===== src/rtl/regfl_rd_seq_if.sv =====
// Output stream of the register-file read sequencer: one register word per beat.
interface regfl_rd_seq_if #(
  parameter int unsigned W  = 64,
  parameter int unsigned AW = 3
);
  logic [W-1:0]  dout;
  logic [AW-1:0] dout_idx;
  logic          vld;
  logic          rdy;
  logic          last;

  // Producer side: drives the beat, observes back-pressure
  modport master (
    output dout,
    output dout_idx,
    output vld,
    output last,
    input  rdy
  );

  // Consumer side
  modport slave (
    input  dout,
    input  dout_idx,
    input  vld,
    input  last,
    output rdy
  );
endinterface


===== src/rtl/regfl_rd_seq.sv =====
// Read sequencer for the 8x64 register file: snapshots regfl.q on start and
// streams a burst of registers (with wrap) over a valid/ready handshake.
module regfl_rd_seq #(
  parameter int unsigned W  = 64,
  parameter int unsigned N  = 8,
  parameter int unsigned AW = 3
) (
  input  logic                 clk,
  input  logic                 rst,
  input  logic                 start,
  input  logic [AW-1:0]        base,
  input  logic [AW:0]          cnt,
  input  logic [N*W-1:0]       q_in,
  regfl_rd_seq_if.master       m,
  output logic                 busy,
  output logic                 done
);

  localparam logic [AW:0] N_CNT = (AW+1)'(N);
  localparam logic [AW:0] ONE   = (AW+1)'(1);

  typedef enum logic [1:0] {
    IDLE = 2'd0,
    SEND = 2'd1,
    DONE = 2'd2
  } state_t;

  state_t         state_q, state_d;
  logic [W-1:0]   snap_q [N];
  logic [W-1:0]   q_words [N];
  logic [AW-1:0]  ptr_q, ptr_d;
  logic [AW:0]    rem_q, rem_d;
  logic           snap_we;

  logic [W-1:0]   dout_q, dout_d;
  logic [AW-1:0]  idx_q, idx_d;
  logic           vld_q, vld_d;
  logic           last_q, last_d;
  logic           busy_q, busy_d;
  logic           done_q, done_d;

  // Unpack the flat bus: register 0 sits in the most significant word
  for (genvar k = 0; k < int'(N); k++) begin : g_unpack
    assign q_words[k] = q_in[N*W-1-W*k -: W];
  end

  // Next-state and next-output logic; outputs are registered from these values
  always_comb begin
    state_d = state_q;
    ptr_d   = ptr_q;
    rem_d   = rem_q;
    snap_we = 1'b0;

    case (state_q)
      IDLE: begin
        if (start) begin
          if (cnt != '0) begin
            snap_we = 1'b1;
            ptr_d   = base;
            rem_d   = (cnt > N_CNT) ? N_CNT : cnt;
            state_d = SEND;
          end else begin
            state_d = DONE;
          end
        end
      end
      SEND: begin
        if (m.rdy) begin
          ptr_d = ptr_q + AW'(1);
          rem_d = rem_q - ONE;
          if (rem_q == ONE) state_d = DONE;
        end
      end
      DONE: state_d = IDLE;
      default: state_d = IDLE;
    endcase

    // First beat reads straight from the bus being snapshotted this edge
    dout_d = snap_we ? q_words[ptr_d] : snap_q[ptr_d];
    idx_d  = ptr_d;
    vld_d  = (state_d == SEND);
    last_d = (state_d == SEND) && (rem_d == ONE);
    busy_d = (state_d != IDLE);
    done_d = (state_d == DONE);
  end

  // State, pointer and output registers
  always_ff @(posedge clk) begin
    if (rst) begin
      state_q <= IDLE;
      ptr_q   <= '0;
      rem_q   <= '0;
      dout_q  <= '0;
      idx_q   <= '0;
      vld_q   <= 1'b0;
      last_q  <= 1'b0;
      busy_q  <= 1'b0;
      done_q  <= 1'b0;
    end else begin
      state_q <= state_d;
      ptr_q   <= ptr_d;
      rem_q   <= rem_d;
      dout_q  <= dout_d;
      idx_q   <= idx_d;
      vld_q   <= vld_d;
      last_q  <= last_d;
      busy_q  <= busy_d;
      done_q  <= done_d;
    end
  end

  // Snapshot storage: captured once per burst so later regfl writes are invisible
  always_ff @(posedge clk) begin
    if (rst) begin
      for (int k = 0; k < int'(N); k++) snap_q[k] <= '0;
    end else if (snap_we) begin
      for (int k = 0; k < int'(N); k++) snap_q[k] <= q_words[k];
    end
  end

  assign m.dout     = dout_q;
  assign m.dout_idx = idx_q;
  assign m.vld      = vld_q;
  assign m.last     = last_q;
  assign busy       = busy_q;
  assign done       = done_q;

endmodule


===== src/flat_wrapper.sv =====
// flat-port wrapper written by rule: the top's interface ports become plain ports
module regfl_rd_seq_flat 
#(
  parameter int unsigned W  = 64,
  parameter int unsigned N  = 8,
  parameter int unsigned AW = 3
)
  (clk, rst, start, base, cnt, q_in, busy, done, m_dout, m_dout_idx, m_vld, m_last, m_rdy);
  regfl_rd_seq_if #(.W(W), .AW(AW)) m_i ();
  input  logic clk;
  input  logic rst;
  input  logic start;
  input  logic [AW-1:0] base;
  input  logic [AW:0] cnt;
  input  logic [N*W-1:0] q_in;
  output logic busy;
  output logic done;
  output wire logic [$bits(m_i.dout)-1:0] m_dout;
  output wire logic [$bits(m_i.dout_idx)-1:0] m_dout_idx;
  output wire logic [$bits(m_i.vld)-1:0] m_vld;
  output wire logic [$bits(m_i.last)-1:0] m_last;
  input wire logic [$bits(m_i.rdy)-1:0] m_rdy;
  assign m_dout = m_i.dout;
  assign m_dout_idx = m_i.dout_idx;
  assign m_vld = m_i.vld;
  assign m_last = m_i.last;
  assign m_i.rdy = m_rdy;
  regfl_rd_seq #(.W(W), .N(N), .AW(AW)) u_core (.clk(clk), .rst(rst), .start(start), .base(base), .cnt(cnt), .q_in(q_in), .m(m_i), .busy(busy), .done(done));
endmodule

===== config.mk =====
export PLATFORM = asap7
export DESIGN_NAME = regfl_rd_seq_flat
export DESIGN_NICKNAME = d
export VERILOG_FILES = /design/src/rtl/regfl_rd_seq_if.sv /design/src/rtl/regfl_rd_seq.sv /design/src/flat_wrapper.sv
export SDC_FILE = /design/constraint.sdc
export NUM_CORES = 1
export LEC_CHECK = 0
export BUFFER_PORTS_ARGS = -buffer_cell BUFx2_ASAP7_75t_R
export CAP_MARGIN = 20
export CORE_ASPECT_RATIO = 1.5
export CORE_MARGIN = 2
export CORE_UTILIZATION = 25
export CORNER = WC
export CTS_BUF_LIST = BUFx8_ASAP7_75t_R
export DETAILED_ROUTE_END_ITERATION = 16
export PLACE_DENSITY_LB_ADDON = 0.12
export SLEW_MARGIN = 20
export SYNTH_ARGS = -nofsm -noshare
export SYNTH_HDL_FRONTEND = slang
export SYNTH_SLANG_ARGS = --single-unit

===== constraint.sdc =====
# times in ps, capacitances in fF
create_clock -name clk -period 1390 [get_ports clk]
set_input_delay 69.5 -clock clk [delete_from_list [all_inputs] [get_ports clk]]
set_output_delay 69.5 -clock clk [all_outputs]
set_load 5 [all_outputs]

==> results of run 1 <==
==> through the flow <==
step | area (µm²) | utilization, % | hold slack, ps | std cells | worst slack [ps]
floorplan | 513.1 | - | 90.10 | 4104 | 825.5
global placement | 508.5 | 24.99 | 114.5 | 4305 | 454.0
detailed placement | 509.7 | 25.05 | 115.5 | 4312 | 444.9
CTS | 594.7 | 29.23 | -34.28 | 5351 | 424.4
global route | 609.1 | 29.94 | -0.4509 | 5499 | 407.4
finish | 609.1 | 29.94 | 15.61 | 5499 | 433.5
==> worst register-to-register path, delay by kind of cell (launching register included) <==
family,cells,stage delay (ps)
buffers and inverters,5,390
and+or+nand+nor,3,245
AOI/OAI and AO/OA,3,192
DFF,1,117
==> flip-flops by register name, indices dropped and copies added (netlist names) <==
signal	flops
u_core.snap_q	512
u_core.m.dout	64
u_core.rem_q	4
u_core.ptr_q	3
u_core.busy	1
u_core.m.last	1
u_core.m.vld	1
u_core.state_q	1
==> worst min-delay path by stage <==
| stage | start | to |
|---|---|---|
| final | q_in[432] | u_core.snap_q[1][48]$_SDFFCE_PN0P_ |
| after global routing | q_in[101] | u_core.snap_q[6][37]$_SDFFCE_PP0P_ |
| after CTS | q_in[94] | u_core.snap_q[6][30]$_SDFFCE_PP0P_ |
| after detailed placement | rst | u_core.rem_q[1]$_SDFF_PP0_ |
| after global placement | rst | u_core.rem_q[0]$_SDFF_PP0_ |
| after floorplan | cnt[0] | u_core.rem_q[0]$_SDFF_PP0_ |
==> cell families after synthesis <==
logic type	synth area share (%)
AO/OA/AOI/OAI	29.73
AND/OR/NAND/NOR	22.04
buffers and inverters	14.84
flip-flops	33.36
XOR/XNOR	0.03126
==> repair_timing <==
item / CTS / global route
hold buffers: 893 / 133
endpoints found under the setup margin: 0 / 0
hold endpoints to repair: 521 / 73
==> layout by cell type (no fill, tap or decap), types with 3 or more instances in the layout <==
master	synthesis	routed
AND2x2	11	11
AND3x1	10	10
AND4x1	260	260
AO21x1	132	132
AO32x1	3	3
AO33x2	64	64
AOI211x1	129	129
AOI21x1	5	5
AOI22x1	64	64
BUFx10	0	5
BUFx16f	0	9
BUFx2	982	1637
BUFx3	12	17
BUFx5	0	42
BUFx6f	0	19
BUFx8	0	100
DFFHQNx1	587	587
INVx1	78	109
INVx2	0	7
INVx3	0	4
INVx4	0	3
NAND2x1	519	518
NOR2x1	5	5
OA211x2	641	641
OA21x2	130	130
OA22x2	64	64
OA31x2	3	3
OR2x2	3	3
OR3x1	135	135
OR4x1	257	257
==> routing by layer <==
| metal | routed length (µm) | part of all wire [%] |
|---|---|---|
| M2 | 8604 | 39 |
| M3 | 10830 | 49 |
| M4 | 1835 | 8.3 |
| M5 | 753 | 3.4 |
| M6 | 0 | 0 |
| M7 | 0 | 0 |
==> where the power goes <==
part           switching [µW]  internal (µW)
Clock                     162            195
Sequential               25.7            450
Combinational             230            229
==> final cells by class <==
| class | instances | area [µm²] | area share, % |
|---|---|---|---|
| inverter | 78 | 3.455 | 0.5673 |
| timing repair buffer | 1733 | 133.8 | 21.97 |
| sequential | 587 | 171.2 | 28.10 |
| tap | 511 | 14.90 | 2.447 |
| multi-input combinational | 2444 | 265.9 | 43.65 |
| clock inverter | 46 | 2.391 | 0.3926 |
| clock buffer | 100 | 17.50 | 2.873 |
==> metrics.cfg, run 1 <==
[cts]
worstSkewPairLatency_ps=141
root_buffer=BUFx8
path_clk_slew_ps=22
cts_max_level=3
cts_setup_buffers=0
cts_buffers=82
cts.sinks=587
cts_tree=done
post_cts_resized=0
clk_path_buf_depth=3

[worst_setup_path]
rr_endpoint=u_core.m.dout[32]$_SDFF_PP0_
worstRegToRegCells=11
crit_buf_inv=5
cp-startpoint=u_core.state_q[1]$_SDFF_PP0_
crit_family=buffers and inverters
cp_slowest_cell=BUFx2
crit_fanout=47
path_cells=AND3x1 > AO221x2 > BUFx5 > BUFx16f > BUFx16f > BUFx5 > BUFx2 > AND4x1 > AOI211x1 > OR3x1 > AO33x2
worstReg2RegStart=u_core.state_q[1]$_SDFF_PP0_
path_class=flip-flop to flip-flop
cp_num_cells=11
crit_path_start_kind=flip-flop
critPathRequiredTime_ps=1519
slowest_delay_ps=124
end_kind=flip-flop
reg2reg_slack_ps=434
worstSetupEndpoint=u_core.m.dout[32]$_SDFF_PP0_
critPathArrivalTime_ps=1086

[timing]
post-route-min-period_ps=956.5
slew_headroom_pct=11.57
period_share_pct=68.81
setup_viol=0
slew_violations=0
skew_ps=11.21
tightest_slew_ps=283.0
grt_setup_unrepaired=no
final-hold-violation-count=0
fmax_ghz=1.045
tns_ps=0

[logic_synthesis]
synth_nets=4627
ys_seq_area_share_pct=33.36
synth.area.top_cells=DFFHQNx1, OA211x2, BUFx2
synth_top_cell_area_share_pct=33.36
ys_ff_latch=587
synth_cell_types=29
synthTopCellsByCount=BUFx2, OA211x2, DFFHQNx1
ys_warn_count=1
async_reset_ff_share_pct=0
synth.most_common_cell=BUFx2
synth_area_per_cell_um2=0.1250
synthCells=4104
ys.flop_type=DFFHQNx1
synth_top_area_cell=DFFHQNx1
syn-cell-area_um2=513.1

[grt]
global_route.peak_usage_layer=M2
grt_max_degree=110
use_m2_pct=22.70
grt_pass1_vias=41085
grt_util_m4_pct=2.911
grt_usage_pct=10.17
grt-ovfl-total=0
grt_pass1_wl_mm=29.81
grtUsagem3_pct=21.25

[place]
dp_hpwl_mm=13.90
finalWeightedCongestion=0.5586
io_buffers=593

[pwr]
leakage_uw=6.780
power_uw=1299
power_density_mw_per_mm2=2132
irDropWorstVdd_uv=758.9

[finish]
drive_gt1_share_pct=55.51
area_delta_synth_final_pct=18.70
layout.nets=5449
antennaDiodeCount=0
n_fill_cell=9823

[floorplanning]
placementRows=204
die-area_mm2=0.002438
io_pins=594
die_w_um=40.99
fp.dieH_um=59.49
core_area_mm2=0.002034
initial_core_util_pct=25.22

[run_status]
outcome=finished, final reports clean

[route]
wl_per_cell_um=4.006
dr.pass1.iters=5
route.final.wire_length_mm=22.03
dr.first_iter.drc_count=1036
num_vias=46752
drc=0
postRouteAntennaNets=0
vias_per_cell=8.502

[flow_run]
drv_cap=0

[hold_path]
hold_class=input pin to flip-flop
min_path_cells=3

Note: power is estimated with default switching activity, not from simulation.
==> run 2, diff against run 1 <==
==> constraint.sdc (replaced) <==
# times in ps, capacitances in fF
create_clock -name clk -period 895 [get_ports clk]
set_input_delay 44.75 -clock clk [delete_from_list [all_inputs] [get_ports clk]]
set_output_delay 44.75 -clock clk [all_outputs]
set_load 5 [all_outputs]
==> run 2 against run 1 <==
Against the previous run:
- die area stayed put
- utilization up 1.5 points
- register-to-register slack lost 390 ps
- critical path type unchanged
- critical path depth fell by 3
- largest power group is now combinational logic
- first-iteration DRC count grew 0.68%
- global-route usage is 0.075 points lower
- count of clock-buffer cells in the layout is 7 higher
- sequential power grew 55%
==> metrics.cfg, run 2 (synthesis gave the netlist of run 1 again) <==
[run_status]
outcome=finished, final reports clean  ; unchanged

[pwr]
seqPwrFrac_pct=35.7  ; was 36.8%
p_sw_uw=661.6  ; was 417.2 µW
power_uw=2075  ; was 1299 µW
irDropWorstVdd_uv=1205  ; was 758.9 µV
leakage_uw=7.380  ; was 6.780 µW
power_density_mw_per_mm2=3249  ; was 2132 mW/mm²
switching_share_pct=31.89  ; was 32.13%
pwr-share-comb_pct=36.6  ; was 35.7%
clkPwrFrac_pct=27.8  ; was 27.5%
internal-power_uw=1406  ; was 874.7 µW

[timing]
grt_setup_unrepaired=no  ; unchanged
tns_ps=0  ; unchanged
skew_ps=11.38  ; was 11.21 ps
post-route-min-period_ps=847.6  ; was 956.5 ps
fmax_ghz=1.180  ; was 1.045 GHz
slew_headroom_pct=19.69  ; was 11.57%
slew_violations=0  ; unchanged
tightest_slew_ps=257.0  ; was 283.0 ps
setup_viol=0  ; unchanged
final-hold-violation-count=0  ; unchanged
period_share_pct=94.70  ; was 68.81%

[place]
finalWeightedCongestion=0.5546  ; was 0.5586
place_area_um2=511.9  ; was 509.7 µm²
dp_hpwl_mm=14.01  ; was 13.90 mm
dp_cells=4339  ; was 4312
io_buffers=593  ; unchanged

[flow_run]
drv_cap=0  ; unchanged

[floorplanning]
initial_core_util_pct=25.22  ; unchanged
die_w_um=40.99  ; unchanged
placementRows=204  ; unchanged
die-area_mm2=0.002438  ; unchanged
io_pins=594  ; unchanged
core_area_mm2=0.002034  ; unchanged
fp.dieH_um=59.49  ; unchanged

[route]
m4_length_mm=1.915  ; was 1.835 mm
dr.pass1.iters=4  ; was 5
route.m3.wl_mm=11.19  ; was 10.83 mm
drt-m2-wl_mm=8.730  ; was 8.604 mm
num_vias=48698  ; was 46752
route.final.wire_length_mm=22.56  ; was 22.03 mm
vias_per_cell=8.248  ; was 8.502
postRouteAntennaNets=0  ; unchanged
wl_per_cell_um=3.821  ; was 4.006 µm
dr.first_iter.drc_count=1043  ; was 1036
drc=0  ; unchanged

[cts]
cts.sinks=587  ; unchanged
worstSkewPairLatency_ps=143  ; was 141 ps
cts_max_level=3  ; unchanged
cts_tree=done  ; unchanged
cts_buffers=82  ; unchanged
root_buffer=BUFx8  ; unchanged
path_clk_slew_ps=22  ; about the same
clk_path_buf_depth=3  ; unchanged

[finish]
post-route-cell-area_um2=638.6  ; was 609.1 µm²
layout.area.seq_um2=171.2  ; unchanged
largest-register=u_core.snap_q  ; unchanged
drive_gt1_share_pct=58.95  ; was 55.51%
largest_reg_flops=512  ; unchanged
mostFrequentLayoutCells=BUFx2, OA211x2, DFFHQNx1, NAND2x1, AND4x1  ; unchanged
layout.nets=5850  ; was 5449
antennaDiodeCount=0  ; unchanged
multi_input_area_um2=265.9  ; unchanged
area_delta_synth_final_pct=24.47  ; was 18.70%
mostFrequentLayoutCell=BUFx2  ; unchanged
finalNonFillerCells=5904  ; was 5499
n_fill_cell=10124  ; was 9823

[grt]
grt_pass1_vias=41494  ; was 41085
grt_usage_pct=10.10  ; was 10.17%
grt_max_degree=120  ; was 110
grt_pass1_wl_mm=29.57  ; was 29.81 mm
grt-ovfl-total=0  ; unchanged

[worst_setup_path]
end_kind=flip-flop  ; unchanged
crit_path_start_kind=flip-flop  ; unchanged
crit_fanout=84  ; was 47
critPathArrivalTime_ps=979  ; was 1086 ps
path_class=flip-flop to flip-flop  ; unchanged
critPathRequiredTime_ps=1026  ; was 1519 ps

[hold_path]
hold_class=input pin to flip-flop  ; unchanged

[run 2: area by class of cell]
class | count | share of cell area [%]
well taps | 511 | 2.333
inverters | 78 | 0.5411
clock inverters | 43 | 0.3539
multi-input cells | 2444 | 41.63
flip-flops and latches | 587 | 26.80
clock buffers | 107 | 2.931
repair buffers | 2134 | 25.41
[run 2: power groups by stage]
stage	clock network, µW	registers [µW]	logic, µW
floorplan	0	753	551
global placement	0	760	652
detailed placement	0	758	651
CTS	585	740	719
global route	609	743	792
finish	576	740	759
[run 2: final timing paths]
path	startpoint	endpoint	slack (ps)	cells past startpoint
setup reg to reg	u_core.state_q[1]$_SDFF_PP0_	u_core.snap_q[0][38]$_SDFFCE_PN0P_	47	8
hold / removal	q_in[20]	u_core.snap_q[7][20]$_SDFFCE_PP0P_	16	4
setup / recovery	u_core.state_q[1]$_SDFF_PP0_	u_core.snap_q[0][38]$_SDFFCE_PN0P_	47	8
hold reg to reg	u_core.snap_q[5][53]$_SDFFCE_PN0P_	u_core.snap_q[5][53]$_SDFFCE_PN0P_	124	2
[run 2: repair_timing]
item	CTS	global route
endpoints found under the hold margin	529	221
hold buffers	901	502
resized for setup	0	0
setup buffers	0	0
[run 2: stage by stage]
step	worst slack, ps	hold slack, ps	util [%]
final	47.42	16.24	31.39
after global routing	24.87	-0.8060	31.39
after CTS	88.65	-60.24	29.42
after detailed placement	128.4	92.59	25.16
after global placement	135.2	94.14	25.14
after floorplan	330.5	65.35	-
[run 2: per-layer routing]
layer | part of all wire, % | vias up | GRT usage (%)
M1 | - | 17280 | -
M2 | 39 | 28116 | 21.99
M3 | 50 | 2859 | 21.24
M4 | 8.5 | 439 | 3.341
M5 | 3.2 | 4 | 2.251
M6 | 0 | 0 | 0
M7 | 0 | - | 0
[run 2: worst max-delay path: stages (launching register included)]
cell and delay, ps:
DFFHQNx1 118, AND3x1 82, NAND2x2 68, BUFx6f 76, BUFx6f 123, BUFx5 132
NAND2x1 28, OA211x2 60, BUFx2 31
==> run 3, diff against run 2 <==
--- a/config.mk
+++ b/config.mk
@@ -7,9 +7,11 @@
 export LEC_CHECK = 0
 export BUFFER_PORTS_ARGS = -buffer_cell BUFx2_ASAP7_75t_R
 export CAP_MARGIN = 20
+export CELL_PAD_IN_SITES_DETAIL_PLACEMENT = 1
+export CELL_PAD_IN_SITES_GLOBAL_PLACEMENT = 1
 export CORE_ASPECT_RATIO = 1.5
 export CORE_MARGIN = 2
-export CORE_UTILIZATION = 25
+export CORE_UTILIZATION = 47
 export CORNER = WC
 export CTS_BUF_LIST = BUFx8_ASAP7_75t_R
 export DETAILED_ROUTE_END_ITERATION = 16
==> run 3 against run 2 <==
Against the previous run:
- fmax grew 0.12%
- power shrank 4.7%
- global-route usage grew 5.7 points
- critical path type unchanged
- critical endpoint is now u_core.snap_q[0][41]$_SDFFCE_PN0P_
==> metrics.cfg, run 3 (synthesis gave the netlist of run 1 again) <==
[finish]
largest-register=u_core.snap_q  ; unchanged
area_delta_synth_final_pct=18.05  ; was 24.47%
post-route-cell-area_um2=605.7  ; was 638.6 µm²
drive_gt1_share_pct=55.85  ; was 58.95%
mostFrequentLayoutCells=BUFx2, OA211x2, DFFHQNx1, NAND2x1, AND4x1  ; unchanged
antennaDiodeCount=0  ; unchanged
largest_reg_flops=512  ; unchanged
mostFrequentLayoutCell=BUFx2  ; unchanged
layout.nets=5479  ; was 5850
n_fill_cell=7843  ; was 10124

[pwr]
seqPwrFrac_pct=37.5  ; was 35.7%
switching_share_pct=32.05  ; was 31.89%
leakage_uw=6.793  ; was 7.380 µW
power_density_mw_per_mm2=3266  ; was 3249 mW/mm²
pwr-share-comb_pct=36.6  ; about the same
internal-power_uw=1337  ; was 1406 µW
clkPwrFrac_pct=25.9  ; was 27.8%
irDropWorstVdd_uv=1735  ; was 1205 µV
p_sw_uw=633.9  ; was 661.6 µW

[cts]
clk_path_buf_depth=3  ; unchanged
cts_max_level=3  ; unchanged
root_buffer=BUFx8  ; unchanged
worstSkewPairLatency_ps=138  ; was 143 ps
post_cts_resized=0  ; unchanged
cts_tree=done  ; unchanged
cts_setup_buffers=0  ; unchanged
path_clk_slew_ps=23  ; was 22 ps
cts_buffers=74  ; was 82
cts.sinks=587  ; unchanged

[floorplanning]
io_pins=594  ; unchanged
initial_core_util_pct=47.43  ; was 25.22%
fp.dieH_um=44.47  ; was 59.49 µm
die-area_mm2=0.001378  ; was 0.002438 mm²
core_area_mm2=0.001082  ; was 0.002034 mm²
placementRows=149  ; was 204
die_w_um=30.98  ; was 40.99 µm

[timing]
tightest_slew_ps=276.4  ; was 257.0 ps
period_share_pct=94.58  ; was 94.70%
slew_violations=0  ; unchanged
grt_setup_unrepaired=no  ; unchanged
tns_ps=0  ; unchanged
slew_headroom_pct=13.63  ; was 19.69%
skew_ps=11.24  ; was 11.38 ps
final-hold-violation-count=0  ; unchanged
fmax_ghz=1.181  ; was 1.180 GHz
setup_viol=0  ; unchanged
post-route-min-period_ps=846.5  ; was 847.6 ps

[worst_setup_path]
crit_fanout=83  ; was 84
end_kind=flip-flop  ; unchanged
path_class=flip-flop to flip-flop  ; unchanged
critPathRequiredTime_ps=1012  ; was 1026 ps
critPathArrivalTime_ps=963  ; was 979 ps
crit_path_start_kind=flip-flop  ; unchanged

[route]
wl_per_cell_um=3.751  ; was 3.821 µm
route.final.wire_length_mm=20.17  ; was 22.56 mm
num_vias=48214  ; was 48698
drc=0  ; unchanged
dr.pass1.iters=4  ; unchanged
postRouteAntennaNets=0  ; unchanged
vias_per_cell=8.968  ; was 8.248
dr.first_iter.drc_count=1252  ; was 1043

[grt]
grt_pass1_vias=43095  ; was 41494
grt_pass1_wl_mm=27.53  ; was 29.57 mm
grt_usage_pct=15.84  ; was 10.10%
grt_max_degree=109  ; was 120
grt-ovfl-total=0  ; unchanged

[run_status]
outcome=finished, final reports clean  ; unchanged

[place]
place_area_um2=506.3  ; was 511.9 µm²
finalWeightedCongestion=0.5815  ; was 0.5546
io_buffers=593  ; unchanged
dp_hpwl_mm=11.61  ; was 14.01 mm

[flow_run]
drv_cap=0  ; unchanged

[hold_path]
hold_class=input pin to flip-flop  ; unchanged

## run 3: cell count changes in the layout (fill, tap and decap cells not counted), moves of 4 or more
cell	delta
BUFx6f	-4
INVx2	-7
BUFx2	-358
BUFx3	-6
INVx1	-5
BUFx8	-14
## run 3: routing by layer
layer	wire length, µm	vias up	share of wire, %	GRT usage [%]
M1	-	16519	-	-
M6	2	0	0.0099	0
M5	705	8	3.5	3.919
M4	3173	548	16	6.532
M7	0	-	0	0
M2	6515	26375	32	34.43
M3	9771	4764	48	32.22
## run 3: path summary, 6_finish.rpt
path | from | to | slack (ps) | cells after the start
setup reg to reg | u_core.state_q[1]$_SDFF_PP0_ | u_core.snap_q[0][41]$_SDFFCE_PN0P_ | 48 | 10
setup / recovery | u_core.state_q[1]$_SDFF_PP0_ | u_core.snap_q[0][41]$_SDFFCE_PN0P_ | 48 | 10
hold reg to reg | u_core.snap_q[3][35]$_SDFFCE_PN0P_ | u_core.snap_q[3][35]$_SDFFCE_PN0P_ | 123 | 2
hold / removal | q_in[185] | u_core.snap_q[5][57]$_SDFFCE_PN0P_ | 11 | 4
## run 3: cell type report
type	count	area, µm²	share of cell area (%)
clock inverters	30	1.545	0.2552
inverters	78	3.455	0.5705
flip-flops and latches	587	171.2	28.26
clock buffers	93	16.27	2.686
well taps	373	10.88	1.796
multi-input cells	2444	265.9	43.89
repair buffers	1771	136.5	22.54
## run 3: power by group through the flow
stage / clock [µW] / combinational (µW) / sequential (µW)
after global placement: 0 / 628 / 758
after floorplan: 0 / 551 / 753
after CTS: 510 / 689 / 741
final: 512 / 723 / 742
after detailed placement: 0 / 634 / 759
after global routing: 532 / 744 / 745
## run 3: through the flow
stage          worst slack, ps  std cells  hold slack [ps]  total power (µW)  utilization (%)
2_1_floorplan            330.5       4104            65.35              1304                -
3_3_place_gp             129.6       4183            88.98              1386            46.74
3_5_place_dp             118.6       4187            88.90              1393            46.80
4_1_cts                  109.7       5174           -42.17              1940            54.27
5_1_grt                  42.56       5376           0.1862              2021            55.99
6_report                 48.47       5376            11.03              1978            55.99
## run 3: critical path: stages, from the launching register on
cell	delay, ps
DFFHQNx1	117
AND3x1	110
NAND2x2	46
BUFx6f	45
BUFx24	47
BUFx24	64
BUFx6f	69
BUFx5	123
NAND2x1	34
OA211x2	44
BUFx2	28
## run 3: what timing repair did
action                                  CTS  global route
endpoints found under the setup margin    0             0
hold buffers                            864           183
hold endpoints to repair                521            93
